`config.mk`:
```
export PLATFORM = asap7
export DESIGN_NAME = multicycle_ctrl
export DESIGN_NICKNAME = d
export VERILOG_FILES = /design/src/rtl/ctrl_pkg.sv /design/src/rtl/opcode_class.sv /design/src/rtl/multicycle_ctrl.sv
export SDC_FILE = /design/constraint.sdc
export NUM_CORES = 1
export LEC_CHECK = 0
export BUFFER_PORTS_ARGS = -buffer_cell BUFx2_ASAP7_75t_R
export CORE_MARGIN = 2
export CORE_UTILIZATION = 37
export CORNER = TC
export CTS_BUF_LIST = BUFx8_ASAP7_75t_R
export DETAILED_ROUTE_END_ITERATION = 7
export PLACE_DENSITY = 0.78
export SYNTH_ARGS = -nofsm -noshare
export SYNTH_HDL_FRONTEND = slang
export SYNTH_SLANG_ARGS = --single-unit
```
`constraint.sdc`:
```
# times in ps, capacitances in fF
create_clock -name i_clk -period 210 [get_ports i_clk]
set_input_delay 0 -clock i_clk [delete_from_list [all_inputs] [get_ports i_clk]]
set_output_delay 0 -clock i_clk [all_outputs]
set_load 3 [all_outputs]
```
`src/rtl/ctrl_pkg.sv`:
```
// Shared definitions for the multi-cycle control FSM: states, immediate
// formats (also consumed by the immediate generator), opcodes and classes.
package ctrl_pkg;

  typedef enum logic [2:0] {
    ST_BOOT   = 3'd0,
    ST_FETCH  = 3'd1,
    ST_DECODE = 3'd2,
    ST_EXEC   = 3'd3,
    ST_MEM    = 3'd4,
    ST_WB     = 3'd5,
    ST_TRAP   = 3'd6
  } ctrl_state_e;

  localparam logic [2:0] IMM_I    = 3'd0;
  localparam logic [2:0] IMM_S    = 3'd1;
  localparam logic [2:0] IMM_B    = 3'd2;
  localparam logic [2:0] IMM_U    = 3'd3;
  localparam logic [2:0] IMM_J    = 3'd4;
  localparam logic [2:0] IMM_NONE = 3'd7;

  localparam logic [6:0] OPC_OP     = 7'b0110011;
  localparam logic [6:0] OPC_OP_IMM = 7'b0010011;
  localparam logic [6:0] OPC_LOAD   = 7'b0000011;
  localparam logic [6:0] OPC_STORE  = 7'b0100011;
  localparam logic [6:0] OPC_BRANCH = 7'b1100011;
  localparam logic [6:0] OPC_LUI    = 7'b0110111;
  localparam logic [6:0] OPC_AUIPC  = 7'b0010111;
  localparam logic [6:0] OPC_JAL    = 7'b1101111;
  localparam logic [6:0] OPC_JALR   = 7'b1100111;

  // Sequencing class: decides the path through EXEC/MEM/WB.
  typedef enum logic [2:0] {
    CLS_ALU     = 3'd0,
    CLS_LOAD    = 3'd1,
    CLS_STORE   = 3'd2,
    CLS_BRANCH  = 3'd3,
    CLS_JUMP    = 3'd4,
    CLS_ILLEGAL = 3'd5
  } op_class_e;

endpackage

```
`src/rtl/opcode_class.sv`:
```
// Combinational opcode decode into a sequencing class and immediate format.
module opcode_class
  import ctrl_pkg::*;
(
  input  logic [6:0] opcode_i,
  output op_class_e  cls_o,
  output logic [2:0] imm_sel_o
);

  // Unsupported opcodes fall through to the illegal defaults.
  always_comb begin
    cls_o     = CLS_ILLEGAL;
    imm_sel_o = IMM_NONE;
    case (opcode_i)
      OPC_OP:     begin cls_o = CLS_ALU;    imm_sel_o = IMM_NONE; end
      OPC_OP_IMM: begin cls_o = CLS_ALU;    imm_sel_o = IMM_I;    end
      OPC_LOAD:   begin cls_o = CLS_LOAD;   imm_sel_o = IMM_I;    end
      OPC_STORE:  begin cls_o = CLS_STORE;  imm_sel_o = IMM_S;    end
      OPC_BRANCH: begin cls_o = CLS_BRANCH; imm_sel_o = IMM_B;    end
      OPC_LUI:    begin cls_o = CLS_ALU;    imm_sel_o = IMM_U;    end
      OPC_AUIPC:  begin cls_o = CLS_ALU;    imm_sel_o = IMM_U;    end
      OPC_JAL:    begin cls_o = CLS_JUMP;   imm_sel_o = IMM_J;    end
      OPC_JALR:   begin cls_o = CLS_JUMP;   imm_sel_o = IMM_I;    end
      default:    ;
    endcase
  end

endmodule

```
`src/rtl/multicycle_ctrl.sv`:
```
// Multi-cycle RV32I control FSM: fetch/decode/exec/mem/wb sequencing with
// req/ack memory handshakes. Outputs are combinational state decodes.
// Optional memory-wait timeout enabled by defining CTRL_TIMEOUT_EN.
module multicycle_ctrl
  import ctrl_pkg::*;
#(
  parameter int unsigned TIMEOUT_CYCLES = 255
) (
  input  logic        i_clk,
  input  logic        i_rst_n,
  input  logic [31:0] i_instr,
  input  logic        i_br_taken,
  input  logic        i_imem_ack,
  input  logic        i_dmem_ack,
  output logic        o_imem_req,
  output logic        o_ir_en,
  output logic        o_dmem_req,
  output logic        o_dmem_wren,
  output logic [2:0]  o_imm_sel,
  output logic        o_rd_wren,
  output logic        o_pc_en,
  output logic        o_pc_sel,
  output logic        o_illegal,
  output logic        o_bus_err
);

  ctrl_state_e state_q, state_d;
  op_class_e   cls;
  logic [2:0]  dec_imm_sel;
  logic        illegal_q;
  logic        set_illegal_c;
  logic        trap_timeout_c;
  logic        wait_expired_c;
  logic        unused_instr_bits;

  // Only the opcode field steers sequencing.
  assign unused_instr_bits = ^i_instr[31:7];

  opcode_class u_opcode_class (
    .opcode_i  (i_instr[6:0]),
    .cls_o     (cls),
    .imm_sel_o (dec_imm_sel)
  );

  // State register; async reset lands in BOOT and drops all requests.
  always_ff @(posedge i_clk or negedge i_rst_n) begin
    if (!i_rst_n) state_q <= ST_BOOT;
    else          state_q <= state_d;
  end

  // Next-state and output decode.
  always_comb begin
    state_d        = state_q;
    o_imem_req     = 1'b0;
    o_ir_en        = 1'b0;
    o_dmem_req     = 1'b0;
    o_dmem_wren    = 1'b0;
    o_imm_sel      = IMM_I;
    o_rd_wren      = 1'b0;
    o_pc_en        = 1'b0;
    o_pc_sel       = 1'b0;
    set_illegal_c  = 1'b0;
    trap_timeout_c = 1'b0;
    case (state_q)
      ST_BOOT: state_d = ST_FETCH;
      ST_FETCH: begin
        o_imem_req = 1'b1;
        if (i_imem_ack) begin
          o_ir_en = 1'b1;
          state_d = ST_DECODE;
        end else if (wait_expired_c) begin
          trap_timeout_c = 1'b1;
          state_d        = ST_TRAP;
        end
      end
      ST_DECODE: begin
        o_imm_sel = dec_imm_sel;
        if (cls == CLS_ILLEGAL) begin
          set_illegal_c = 1'b1;
          state_d       = ST_TRAP;
        end else begin
          state_d = ST_EXEC;
        end
      end
      ST_EXEC: begin
        o_imm_sel = dec_imm_sel;
        case (cls)
          CLS_BRANCH: begin
            o_pc_en  = 1'b1;
            o_pc_sel = i_br_taken;
            state_d  = ST_FETCH;
          end
          CLS_LOAD, CLS_STORE: state_d = ST_MEM;
          default:             state_d = ST_WB;
        endcase
      end
      ST_MEM: begin
        o_imm_sel   = dec_imm_sel;
        o_dmem_req  = 1'b1;
        o_dmem_wren = (cls == CLS_STORE);
        if (i_dmem_ack) begin
          if (cls == CLS_STORE) begin
            o_pc_en = 1'b1;
            state_d = ST_FETCH;
          end else begin
            state_d = ST_WB;
          end
        end else if (wait_expired_c) begin
          trap_timeout_c = 1'b1;
          state_d        = ST_TRAP;
        end
      end
      ST_WB: begin
        o_imm_sel = dec_imm_sel;
        o_rd_wren = 1'b1;
        o_pc_en   = 1'b1;
        o_pc_sel  = (cls == CLS_JUMP);
        state_d   = ST_FETCH;
      end
      ST_TRAP: state_d = ST_TRAP;
      default: state_d = ST_BOOT;
    endcase
  end

  // Sticky illegal-opcode flag; only reset clears it.
  always_ff @(posedge i_clk or negedge i_rst_n) begin
    if (!i_rst_n)           illegal_q <= 1'b0;
    else if (set_illegal_c) illegal_q <= 1'b1;
  end

  assign o_illegal = illegal_q;

`ifdef CTRL_TIMEOUT_EN
  localparam int unsigned CNT_W = ($clog2(TIMEOUT_CYCLES + 1) > 8) ?
                                  $clog2(TIMEOUT_CYCLES + 1) : 8;

  logic [CNT_W-1:0] wait_cnt_q, wait_cnt_d;
  logic             bus_err_q;

  // Limit is hit on the cycle whose missing ack would bring the count to it.
  assign wait_expired_c = (32'(wait_cnt_q) + 32'd1) >= 32'(TIMEOUT_CYCLES);

  // Count ack-less cycles while waiting; any other state clears the count.
  always_comb begin
    wait_cnt_d = '0;
    if ((state_q == ST_FETCH && !i_imem_ack) ||
        (state_q == ST_MEM && !i_dmem_ack))
      wait_cnt_d = wait_cnt_q + CNT_W'(1);
  end

  // Wait counter and sticky bus-error flag.
  always_ff @(posedge i_clk or negedge i_rst_n) begin
    if (!i_rst_n) begin
      wait_cnt_q <= '0;
      bus_err_q  <= 1'b0;
    end else begin
      wait_cnt_q <= wait_cnt_d;
      if (trap_timeout_c) bus_err_q <= 1'b1;
    end
  end

  assign o_bus_err = bus_err_q;
`else
  logic unused_cfg;

  assign wait_expired_c = 1'b0;
  assign o_bus_err      = 1'b0;
  assign unused_cfg     = ^{32'(TIMEOUT_CYCLES), trap_timeout_c};
`endif

endmodule

```
After elaboration in Yosys (flattened, before gate mapping)
Cells that the tools add are included.
W data, S select, Z words.

storage, ports and cells
  output and inout bits = 12
  bits in registers = 4
  logic and storage cells = 56
  bits of input ports = 37

cells by class
  muxes and demuxes = 23
  reductions and logical operators = 9
  eq/ne operators = 22

operators by type and width
  operator              count
  $pmux W3 S5           2
  $eq A7 B6 Y1 const B  3
  $eq A7 B7 Y1 const B  3
  $pmux W3 S6           1
  $eq A3 B3 Y1 const B  5
  $mux W3               5
  $eq A7 B5 Y1 const B  2
  $eq A3 B2 Y1 const B  4
  $mux W1               12
  $reduce_or A2 Y1      4
  $reduce_or A4 Y1      2
  $eq A7 B2 Y1 const B  1
  $eq A3 B1 Y1 const B  2
  $pmux W3 S2           1
  $ne A2 B2 Y1 const B  2
  $logic_not A3 Y1      1
  $pmux W1 S3           1
  $reduce_or A3 Y1      1
  $pmux W1 S2           1
  $reduce_and A2 Y1     1

Depth between registers and ports, before layout
Gate-level depths: netlist of run 1.

  depth in word-level cells = 7
  depth in mapped cells = 6
  mapped depth without buffers = 5

Cells and area by module
From an unflattened synthesis of run 1, not the netlist that was laid out.

second synthesis, totals
  cell total of the unflattened synthesis = 76
  area total of the unflattened synthesis = 7.975 sq um

modules (own cells, without submodules)
  module           sequential area each (sq um)  instances  area each (sq um)  cells each
  multicycle_ctrl  1.516                         1          5.540              50
  opcode_class     0.000                         1          2.435              26

Worst setup path after synthesis of run 1
OpenSTA, ideal clock, no wires.

  kind = reg-to-reg
  from = register state_q[2]
  to = register state_q[2]
  required time = 191.1 ps
  stages on the path, launching flop included = 6
  data arrival time = 227.7 ps
  path buffers = 0
  setup time = 18.9 ps
  slack = -36.5 ps
  period minus slack after synthesis = 246.5 ps
  cells stage by stage = DFFASRHQNx1 INVx1 AND3x1 OA21x2 OA31x2 OA22x2

between the ends
  cells in the longest elaborated chain, start to end = 3
  elaborated cells on any way between the ends = 12
  classes of those cells = eq/ne: 8; mux: 1; reduce/logical: 3

RTL lines
  item                                                               RTL line               source
  start, declared                                                    multicycle_ctrl.sv:27  ctrl_state_e state_q, state_d;
  start signal, assigned                                             multicycle_ctrl.sv:48  else state_q <= state_d;
  $eq A3 B3 Y1 (tied with other cells)                               multicycle_ctrl.sv:64  case (state_q)
  $reduce_or A2 Y1 (no line) / $ne A2 B2 Y1 (equally long branches)  --
  $pmux W3 S6 / $reduce_and A2 Y1 (equally long branches)            --

Parallel ways exist; a longest one is shown, timed or not.
A chain may end at the register's enable or synchronous reset.

Worst setup path in the final report of run 1
  from = register state_q[2]
  to = output o_pc_en

between the ends
  cells in the longest elaborated chain, start to end = 2
  elaborated cells on any way between the ends = 4
  classes of those cells = eq/ne: 3; mux: 1

RTL lines
  item                                                 RTL line               source
  $eq A3 B3 Y1 / $eq A3 B2 Y1 (equally long branches)  multicycle_ctrl.sv:64
  $pmux W1 S3 (*)                                      multicycle_ctrl.sv:64
  end, declared                                        multicycle_ctrl.sv:21  output logic o_pc_en,

Every way passes the cells marked *; elsewhere a longest branch is shown, timed or not.

==> results_dict.tcl, run 1 <==
set metrics [dict create \
    start_util 0.394 \
    arrival_ps 237 \
    routed_wl_um 223 \
    grt_start_max_net_pins 9 \
    clk_pin_slew_ps 9 \
    io_pins 49 \
    dp_slack_ps -3.52 \
    drv_slew 0 \
    cts_tree "done" \
    synth-seq-cells 4 \
    dieArea_um2 72.9 \
    hold_slack_ps 6.09 \
    fin_crit_sh 1.13 \
    htree_levels 1 \
    hold_viol 0 \
    wl_per_cell_um 1.54 \
    p_int_mw 0.228 \
    use_m2 0.0770 \
    crit_top_cell "BUFx3" \
    maxCapViolCount 0 \
    p_sw_mw 0.128 \
    p_seq_frac 0.108 \
    postPlaceCellArea_um2 10.8 \
    synth_ff_type "DFFASRHQNx1" \
    hp-class "input port to register" \
    r2r_cells 6 \
    clock_skew_ps 0.645 \
    fp.coreArea_um2 19.4 \
    synth_commonest_cells "INVx1, AND2x2, AO21x1, OR3x1" \
    ant_nets 0 \
    cts_sinks 4 \
    critical_path_required_ps 210 \
    yosys_warnings 1 \
    crit_slowest_cell "DFFASRHQNx1" \
    regArea_um2 1.52 \
    rsz0062_at_grt "yes" \
    synth_cells 73 \
    setup_violations 8 \
    fin_crit_ps 237 \
    avgSynthCellArea_um2 0.104 \
    num_vias 800 \
    max_freq_ghz 4.22 \
    cp.depth 6 \
    grt_pass1_vias 830 \
    drt_iter0_markers 29 \
    area_growth_syn_to_layout_pct 66.0 \
    setup_slack_ps -27.0 \
    slew_headroom 0.873 \
    vias_per_cell 5.52 \
    use_m4 0.0198 \
    track_usage 0.0394 \
    path_delay_family "buffers and inverters" \
    crit_type "register to primary output" \
    busiest_layer "M2" \
    hpwlAfterDp_um 179 \
    ys_async_sr_fraction 1.00 \
    critPathMaxFanout 3 \
    grt_pass1_wl_um 355 \
    grtUsagem3 0.0718 \
    hold_depth 3 \
    max_stage_delay_ps 63 \
    synth.distinct_cells 25 \
    end_kind "primary output" \
    design_area_um2 12.7 \
    switching_share 0.359 \
    fillCellCount 114 \
    die_h_um 8.54 \
    p_total_mw 0.356 \
    grt.overflow.total 0 \
    clock_path_buffers 2 \
    ir_drop_uv 9790 \
    synth_top_cell_by_area "DFFASRHQNx1" \
    combPwrFrac 0.726 \
    diodes 0 \
    start_kind "register" \
    fp.dieW_um 8.54 \
    worstMarginPinSlew_ps 40.7 \
    cts_buffers 3 \
    status "complete, but fails checks" \
    power.density_nw_per_um2 28200 \
    synth_area_leaders "DFFASRHQNx1, AND2x2, AO21x1, OR3x1, OR4x1" \
    drive_above_1_share 0.584 \
    yosysSeqAreaShare 0.199 \
    clockRootBuffer "BUFx8" \
    violations "setup timing" \
    cp.buffers_inverters 3 \
    rows 16 \
    clkLatencyLatePin_ps 41 \
    yosysMostFrequentCell "INVx1" \
    power.share.clock 0.166 \
    dr.pass1.iters 2 \
    fin_nets 152 \
    synth_top_area_frac 0.199 \
    drc 0 \
    routabilityCongestion 0.516 \
    crit_path_cell_trace "BUFx3 > BUFx6f > AND2x4 > AO21x1 > AO32x1 > BUFx3" \
    multiInputGateArea_um2 5.61 \
    synth_area_um2 7.63 \
    leakage_nw 11.8 \
    place.port_buffers 22 \
]
==> per-layer routing <==
layer / wire (µm) / part of all wire / vias up
M1: - / - / 332
M2: 83 / 0.37 / 410
M3: 98 / 0.44 / 45
M4: 24 / 0.11 / 13
M5: 16 / 0.072 / 0
M6: 0 / 0 / 0
M7: 0 / 0 / -
==> worst reg2reg max path: cells and delay by family, from the launching register on <==
| kind | cells | stage delay, ps |
|---|---|---|
| compound gates | 2 | 53 |
| buf+inv | 2 | 45 |
| flops | 1 | 63 |
| simple gates | 2 | 56 |
==> cells in the final DEF, fill, tap and decap left out <==
master / count
BUFx3: 11
OAI21x1: 1
BUFx2: 19
AO21x1: 6
OA21x2: 4
AO22x1: 1
AND3x2: 1
OA31x2: 1
BUFx8: 3
DFFASRHQNx1: 4
AND4x1: 1
OR2x2: 3
AND3x1: 2
AOI21x1: 1
TIELOx1: 1
BUFx6f: 7
OR4x1: 5
TIEHIx1: 4
AND4x2: 1
INVx2: 3
NOR2x1: 2
OA22x2: 1
AND2x2: 6
OR4x2: 1
AO22x2: 1
AO33x2: 1
AO32x1: 1
AND2x4: 2
OR3x1: 6
NAND2x1: 5
INVx1: 7
AND3x4: 1
==> worst paths after layout <==
path                                   startpoint                      to  slack [ps]
setup / recovery           state_q[2]$_DFFE_PN0P_                 o_pc_en         -27
hold / removal                         i_imem_ack  state_q[1]$_DFFE_PN0P_           6
setup reg to reg           state_q[2]$_DFFE_PN0P_  state_q[2]$_DFFE_PN0P_         -23
hold reg to reg             o_illegal$_DFFE_PN0P_   o_illegal$_DFFE_PN0P_          60
max in group asynchronous                 i_rst_n  state_q[1]$_DFFE_PN0P_         181
min in group asynchronous                 i_rst_n  state_q[0]$_DFFE_PN0P_          14
==> stage by stage <==
stage | setup TNS [ps] | util | cells
after floorplan | -18.0 | - | 76
after global placement | -2.01 | 0.559 | 134
after detailed placement | -6.21 | 0.559 | 134
after CTS | -152 | 0.648 | 145
after global routing | -194 | 0.654 | 145
final | -159 | 0.654 | 145
==> power by group through the flow <==
stage / clock network [mW] / registers, mW / logic, mW
after floorplan: 0 / 0.0412 / 0.143
after global placement: 0 / 0.0389 / 0.204
after detailed placement: 0 / 0.0392 / 0.205
after CTS: 0.0596 / 0.0384 / 0.250
after global routing: 0.0610 / 0.0390 / 0.269
final: 0.0592 / 0.0386 / 0.259
==> cells by family after synthesis <==
group,count (synthesis),synth area share
other,2,0.0115
buffers and inverters,13,0.0880
flip-flops,4,0.199
AND/OR/NAND/NOR,36,0.432
AO/OA/AOI/OAI,18,0.270
==> sequential cells by signal, summed over array words and instances (netlist names) <==
| name | count |
|---|---|
| state_q | 3 |
| o_illegal | 1 |
==> area by class of cell <==
cell class	instances	area share
clock buffers	3	0.0415
repair buffers	37	0.266
multi-input cells	54	0.444
tie cells	5	0.0173
inverters	10	0.0380
well taps	32	0.0737
flip-flops and latches	4	0.120
==> repair_timing <==
action / 4_1_cts / 5_1_grt
hold endpoints to repair: 5 / 0
setup buffers: 4 / 0
endpoints found under the setup margin: 10 / 9
resized for setup: 16 / 4
hold buffers: 5 / 0
pin swaps: 3 / 2
Power figures use the tool's default switching activity.
==> run 2, diff against run 1 <==
CORE_UTILIZATION = 41   (was 37)
PLACE_DENSITY = 0.82   (was 0.78)
clock period = 260 ps   (was 210 ps; I/O delays follow)
==> run 2 against run 1 <==
The flow now finishes without violations. Setup slack improved by 56 ps. First-iteration DRC count rose by 17%. Total power fell by 35%. Sequential cell count did not move. Cell area fell by 12%. Register-to-register slack improved by 59 ps. Clock skew fell by 0.13 ps. Wire length fell by 13%. Cell count fell by 6.2%. Critical path depth fell by 1. Clock power fell by 20%.
==> results_dict.tcl, run 2 (synthesis results as in run 1) <==
set metrics [dict create \
    wl_per_cell_um 1.43 \
    io_pins 49 \
    setup_slack_ps 29.1 \
    arrival_ps 231 \
    critical_path_required_ps 260 \
    clockRootBuffer "BUFx8" \
    grtUsagem3 0.0721 \
    routabilityCongestion 0.481 \
    start_kind "register" \
    status "finished clean" \
    layout_common_cells "BUFx2, INVx1, AND2x2" \
    fp.coreArea_um2 17.1 \
    clock_skew_ps 0.517 \
    drv_slew 0 \
    fp.dieW_um 8.31 \
    dr_wl_m4_um 21 \
    p_int_mw 0.143 \
    dieArea_um2 69.1 \
    worstMarginPinSlew_ps 49.4 \
    setup_violations 0 \
    power.share.clock 0.204 \
    clk_pin_slew_ps 9 \
    p_seq_frac 0.128 \
    final_common_cell "BUFx2" \
    finalSetupTns_ps 0 \
    p_sw_mw 0.0886 \
    num_vias 772 \
    crit_type "register to primary output" \
    hold_viol 0 \
    top_register "state_q" \
    rsz0062_at_grt "no" \
    rows 15 \
    track_usage 0.0359 \
    end_kind "primary output" \
    drt_iter0_markers 34 \
    slew_headroom 0.846 \
    dp_slack_ps 42.0 \
    critPathMaxFanout 7 \
    clock_path_buffers 2 \
    dr.pass1.iters 2 \
    largest_register_ffs 3 \
    grt_pass1_vias 765 \
    htree_levels 1 \
    die_h_um 8.31 \
    area_growth_syn_to_layout_pct 46.3 \
    place.port_buffers 22 \
    hp-class "input port to register" \
    grt_pass1_wl_um 322 \
    wl_m3_um 90 \
    wl_m2_um 61 \
    busiest_layer "M3" \
    hpwlAfterDp_um 161 \
    cts_sinks 4 \
    cts_resized 0 \
    clkLatencyLatePin_ps 40 \
    hold_slack_ps 6.44 \
    use_m4 0.0156 \
    grt.overflow.total 0 \
    maxCapViolCount 0 \
    fin_crit_ps 231 \
    combPwrFrac 0.668 \
    switching_share 0.383 \
    drc 0 \
    routed_wl_um 194 \
    vias_per_cell 5.68 \
    diodes 0 \
    drive_above_1_share 0.500 \
    fin_crit_sh 0.888 \
    cts_buffers 3 \
    use_m2 0.0679 \
    power.density_nw_per_um2 20700 \
    start_util 0.447 \
    cts_tree "done" \
    max_freq_ghz 4.33 \
    ant_nets 0 \
    grt_start_max_net_pins 9 \
    leakage_nw 8.98 \
    fin_nets 145 \
    ir_drop_uv 4560 \
]
## run 2: cell count changes in the layout (fill, tap and decap cells not counted), sizes merged
cell	delta
BUF	-7
## run 2: what timing repair did
item                                   CTS  global route
setup buffers                            0             0
endpoints found under the hold margin    5             0
hold buffers                             5             0
## run 2: worst paths after layout
check                                        from                     end  slack, ps  depth (start not counted)
setup / recovery           state_q[2]$_DFFE_PN0P_                 o_pc_en         29                          5
hold / removal                         i_imem_ack  state_q[1]$_DFFE_PN0P_          6                          3
setup reg to reg           state_q[0]$_DFFE_PN0P_  state_q[2]$_DFFE_PN0P_         36                          5
hold reg to reg             o_illegal$_DFFE_PN0P_   o_illegal$_DFFE_PN0P_         57                          1
max in group asynchronous                 i_rst_n  state_q[1]$_DFFE_PN0P_        228                          5
min in group asynchronous                 i_rst_n   o_illegal$_DFFE_PN0P_         17                          5
## run 2: power by group through the flow
stage / clock [mW] / sequential (mW) / combinational, mW
3_5_place_dp: 0 / 0.0295 / 0.154
6_report: 0.0472 / 0.0295 / 0.155
4_1_cts: 0.0470 / 0.0293 / 0.156
2_1_floorplan: 0 / 0.0322 / 0.113
3_3_place_gp: 0 / 0.0294 / 0.153
5_1_grt: 0.0485 / 0.0298 / 0.163
## run 2: through the flow
stage,power (mW),util,cell area [µm²],instances
final,0.231,0.654,11.2,136
after floorplan,0.146,-,7.76,76
after detailed placement,0.184,0.602,10.3,128
after global placement,0.183,0.602,10.3,128
after global routing,0.241,0.654,11.2,136
after CTS,0.232,0.654,11.2,136
## run 2: layout make-up
cell class,instances,area (µm²)
Clock buffer,3,0.525
Fill cell,102,5.90
Inverter,10,0.437
Sequential cell,4,1.52
Tap cell,30,0.875
Tie cell,5,0.219
Multi-Input combinational cell,54,5.35
Timing Repair Buffer,30,2.23
## run 2: worst max-delay path: stages, from the launching register on
cell,delay (ps)
DFFASRHQNx1,58
INVx1,26
AND2x2,31
AO21x1,22
AO32x1,29
BUFx2,24
## run 2: per-layer routing
| metal | up-vias | part of all wire |
|---|---|---|
| M2 | 391 | 0.31 |
| M5 | 0 | 0.10 |
| M6 | 0 | 0 |
| M1 | 318 | - |
| M4 | 16 | 0.11 |
| M3 | 47 | 0.46 |
| M7 | - | 0 |
==> run 3, diff against run 2 <==
REMOVE_ABC_BUFFERS = 1   (was unset)
==> run 3 against run 2 <==
Wire length rose by 1.0%. Global-route usage is 0.11 points higher. Fmax is 1.4% lower. Register-to-register slack better by 3 ps. Critical endpoint unchanged.
==> results_dict.tcl, run 3 (synthesis results as in run 1) <==
set metrics [dict create \
    fp.coreArea_um2 17.1 \
    clock_skew_ps 0.738 \
    crit_start "state_q[2]$_DFFE_PN0P_" \
    fin_nets 145 \
    fillCellCount 109 \
    multiInputGateArea_um2 5.35 \
    hold_depth 3 \
    dr.pass1.iters 2 \
    max_freq_ghz 4.27 \
    hold_start "i_imem_ack" \
    place.port_buffers 22 \
    leakage_nw 8.98 \
    wl_m3_um 84 \
    crit_type "register to primary output" \
    drive_above_1_share 0.500 \
    worstMarginPinSlew_ps 48.8 \
    io_pins 49 \
    routabilityCongestion 0.483 \
    grt_pass1_wl_um 328 \
    cts_buffers 3 \
    start_util 0.447 \
    start_kind "register" \
    vias_per_cell 5.65 \
    finalSetupTns_ps 0 \
    regArea_um2 1.52 \
    wl_m2_um 67 \
    maxCapViolCount 0 \
    fin_crit_ps 234 \
    clk_pin_slew_ps 9 \
    grt.overflow.total 0 \
    routed_wl_um 196 \
    setup_violations 0 \
    rows 15 \
    grt_pass1_vias 756 \
    final_common_cell "BUFx2" \
    postPlaceCellArea_um2 10.3 \
    status "finished clean" \
    clockRootBuffer "BUFx8" \
    ant_nets 0 \
    switching_share 0.385 \
    ir_drop_uv 5380 \
    area_growth_syn_to_layout_pct 46.3 \
    critPathMaxFanout 7 \
    clkLatencyLatePin_ps 41 \
    p_sw_mw 0.0895 \
    r2r_setup_slack_ps 39 \
    r2r_cells 5 \
    clock_path_buffers 2 \
    diodes 0 \
    top_register "state_q" \
    p_seq_frac 0.126 \
    design_area_um2 11.2 \
    rsz0062_at_grt "no" \
    hold_viol 0 \
    hp-class "input port to register" \
    r2r-start "state_q[2]$_DFFE_PN0P_" \
    dr_wl_m4_um 24 \
    post-cts-setup-buffers 0 \
    drt_iter0_markers 31 \
    cts_tree "done" \
    cts_sinks 4 \
    power.share.clock 0.209 \
    endpoint "o_pc_en" \
    htree_levels 1 \
    hold_slack_ps 5.83 \
    hpwlAfterDp_um 161 \
    track_usage 0.0370 \
    num_vias 768 \
    grt_start_max_net_pins 9 \
    p_int_mw 0.143 \
    fin_crit_sh 0.900 \
    layout_common_cells "BUFx2, INVx1, AND2x2" \
    critical_path_required_ps 260 \
    end_kind "primary output" \
    largest_register_ffs 3 \
    drv_slew 0 \
    rr_endpoint "state_q[2]$_DFFE_PN0P_" \
    power.density_nw_per_um2 20800 \
    dieArea_um2 69.1 \
    combPwrFrac 0.666 \
    arrival_ps 234 \
    fp.dieW_um 8.31 \
    wl_per_cell_um 1.44 \
    drc 0 \
    die_h_um 8.31 \
    slew_headroom 0.848 \
    cts_resized 0 \
]
run 3: cell counts in the layout (fill, tap and decap cells not counted):
Identical to the previous run, type by type.
run 3: area by class of cell:
cell class,instances,area share
clock buffers,3,0.0471
repair buffers,30,0.200
inverters,10,0.0392
flip-flops and latches,4,0.136
well taps,30,0.0784
tie cells,5,0.0196
multi-input cells,54,0.480
run 3: per-stage QoR:
step | utilization | setup slack, ps | power [mW] | cells
CTS | 0.654 | 26.7 | 0.233 | 136
detailed placement | 0.602 | 39.6 | 0.184 | 128
global route | 0.654 | 17.8 | 0.242 | 136
finish | 0.654 | 25.9 | 0.232 | 136
global placement | 0.602 | 43.0 | 0.183 | 128
floorplan | - | 13.5 | 0.141 | 73
run 3: critical path, cell delays in order (launching register included):
cell and delay, ps:
DFFASRHQNx1 59, INVx1 27, AND2x2 32, AO21x1 22, AO32x1 29, BUFx2 24
run 3: worst min path at each step:
stage	endpoint
floorplan	o_illegal$_DFFE_PN0P_
global placement	state_q[1]$_DFFE_PN0P_
detailed placement	state_q[1]$_DFFE_PN0P_
CTS	state_q[1]$_DFFE_PN0P_
global route	state_q[1]$_DFFE_PN0P_
finish	state_q[1]$_DFFE_PN0P_
run 3: power groups by stage:
stage / Sequential [mW] / Clock [mW] / Combinational [mW]
after floorplan: 0.0360 / 0 / 0.105
after global routing: 0.0295 / 0.0501 / 0.163
after detailed placement: 0.0295 / 0 / 0.155
after CTS: 0.0292 / 0.0482 / 0.156
final: 0.0292 / 0.0485 / 0.155
after global placement: 0.0294 / 0 / 0.153
run 3: per-layer routing:
| layer | GRT usage | up-vias | part of all wire |
|---|---|---|---|
| M1 | - | 318 | - |
| M2 | 0.0737 | 374 | 0.34 |
| M3 | 0.0666 | 58 | 0.43 |
| M4 | 0.0168 | 18 | 0.12 |
| M5 | 0.0255 | 0 | 0.097 |
| M6 | 0 | 0 | 0 |
| M7 | 0 | - | 0 |
run 3: what timing repair did:
item	CTS	global route
hold endpoints to repair	5	0
hold buffers	5	0
endpoints found under the setup margin	0	0
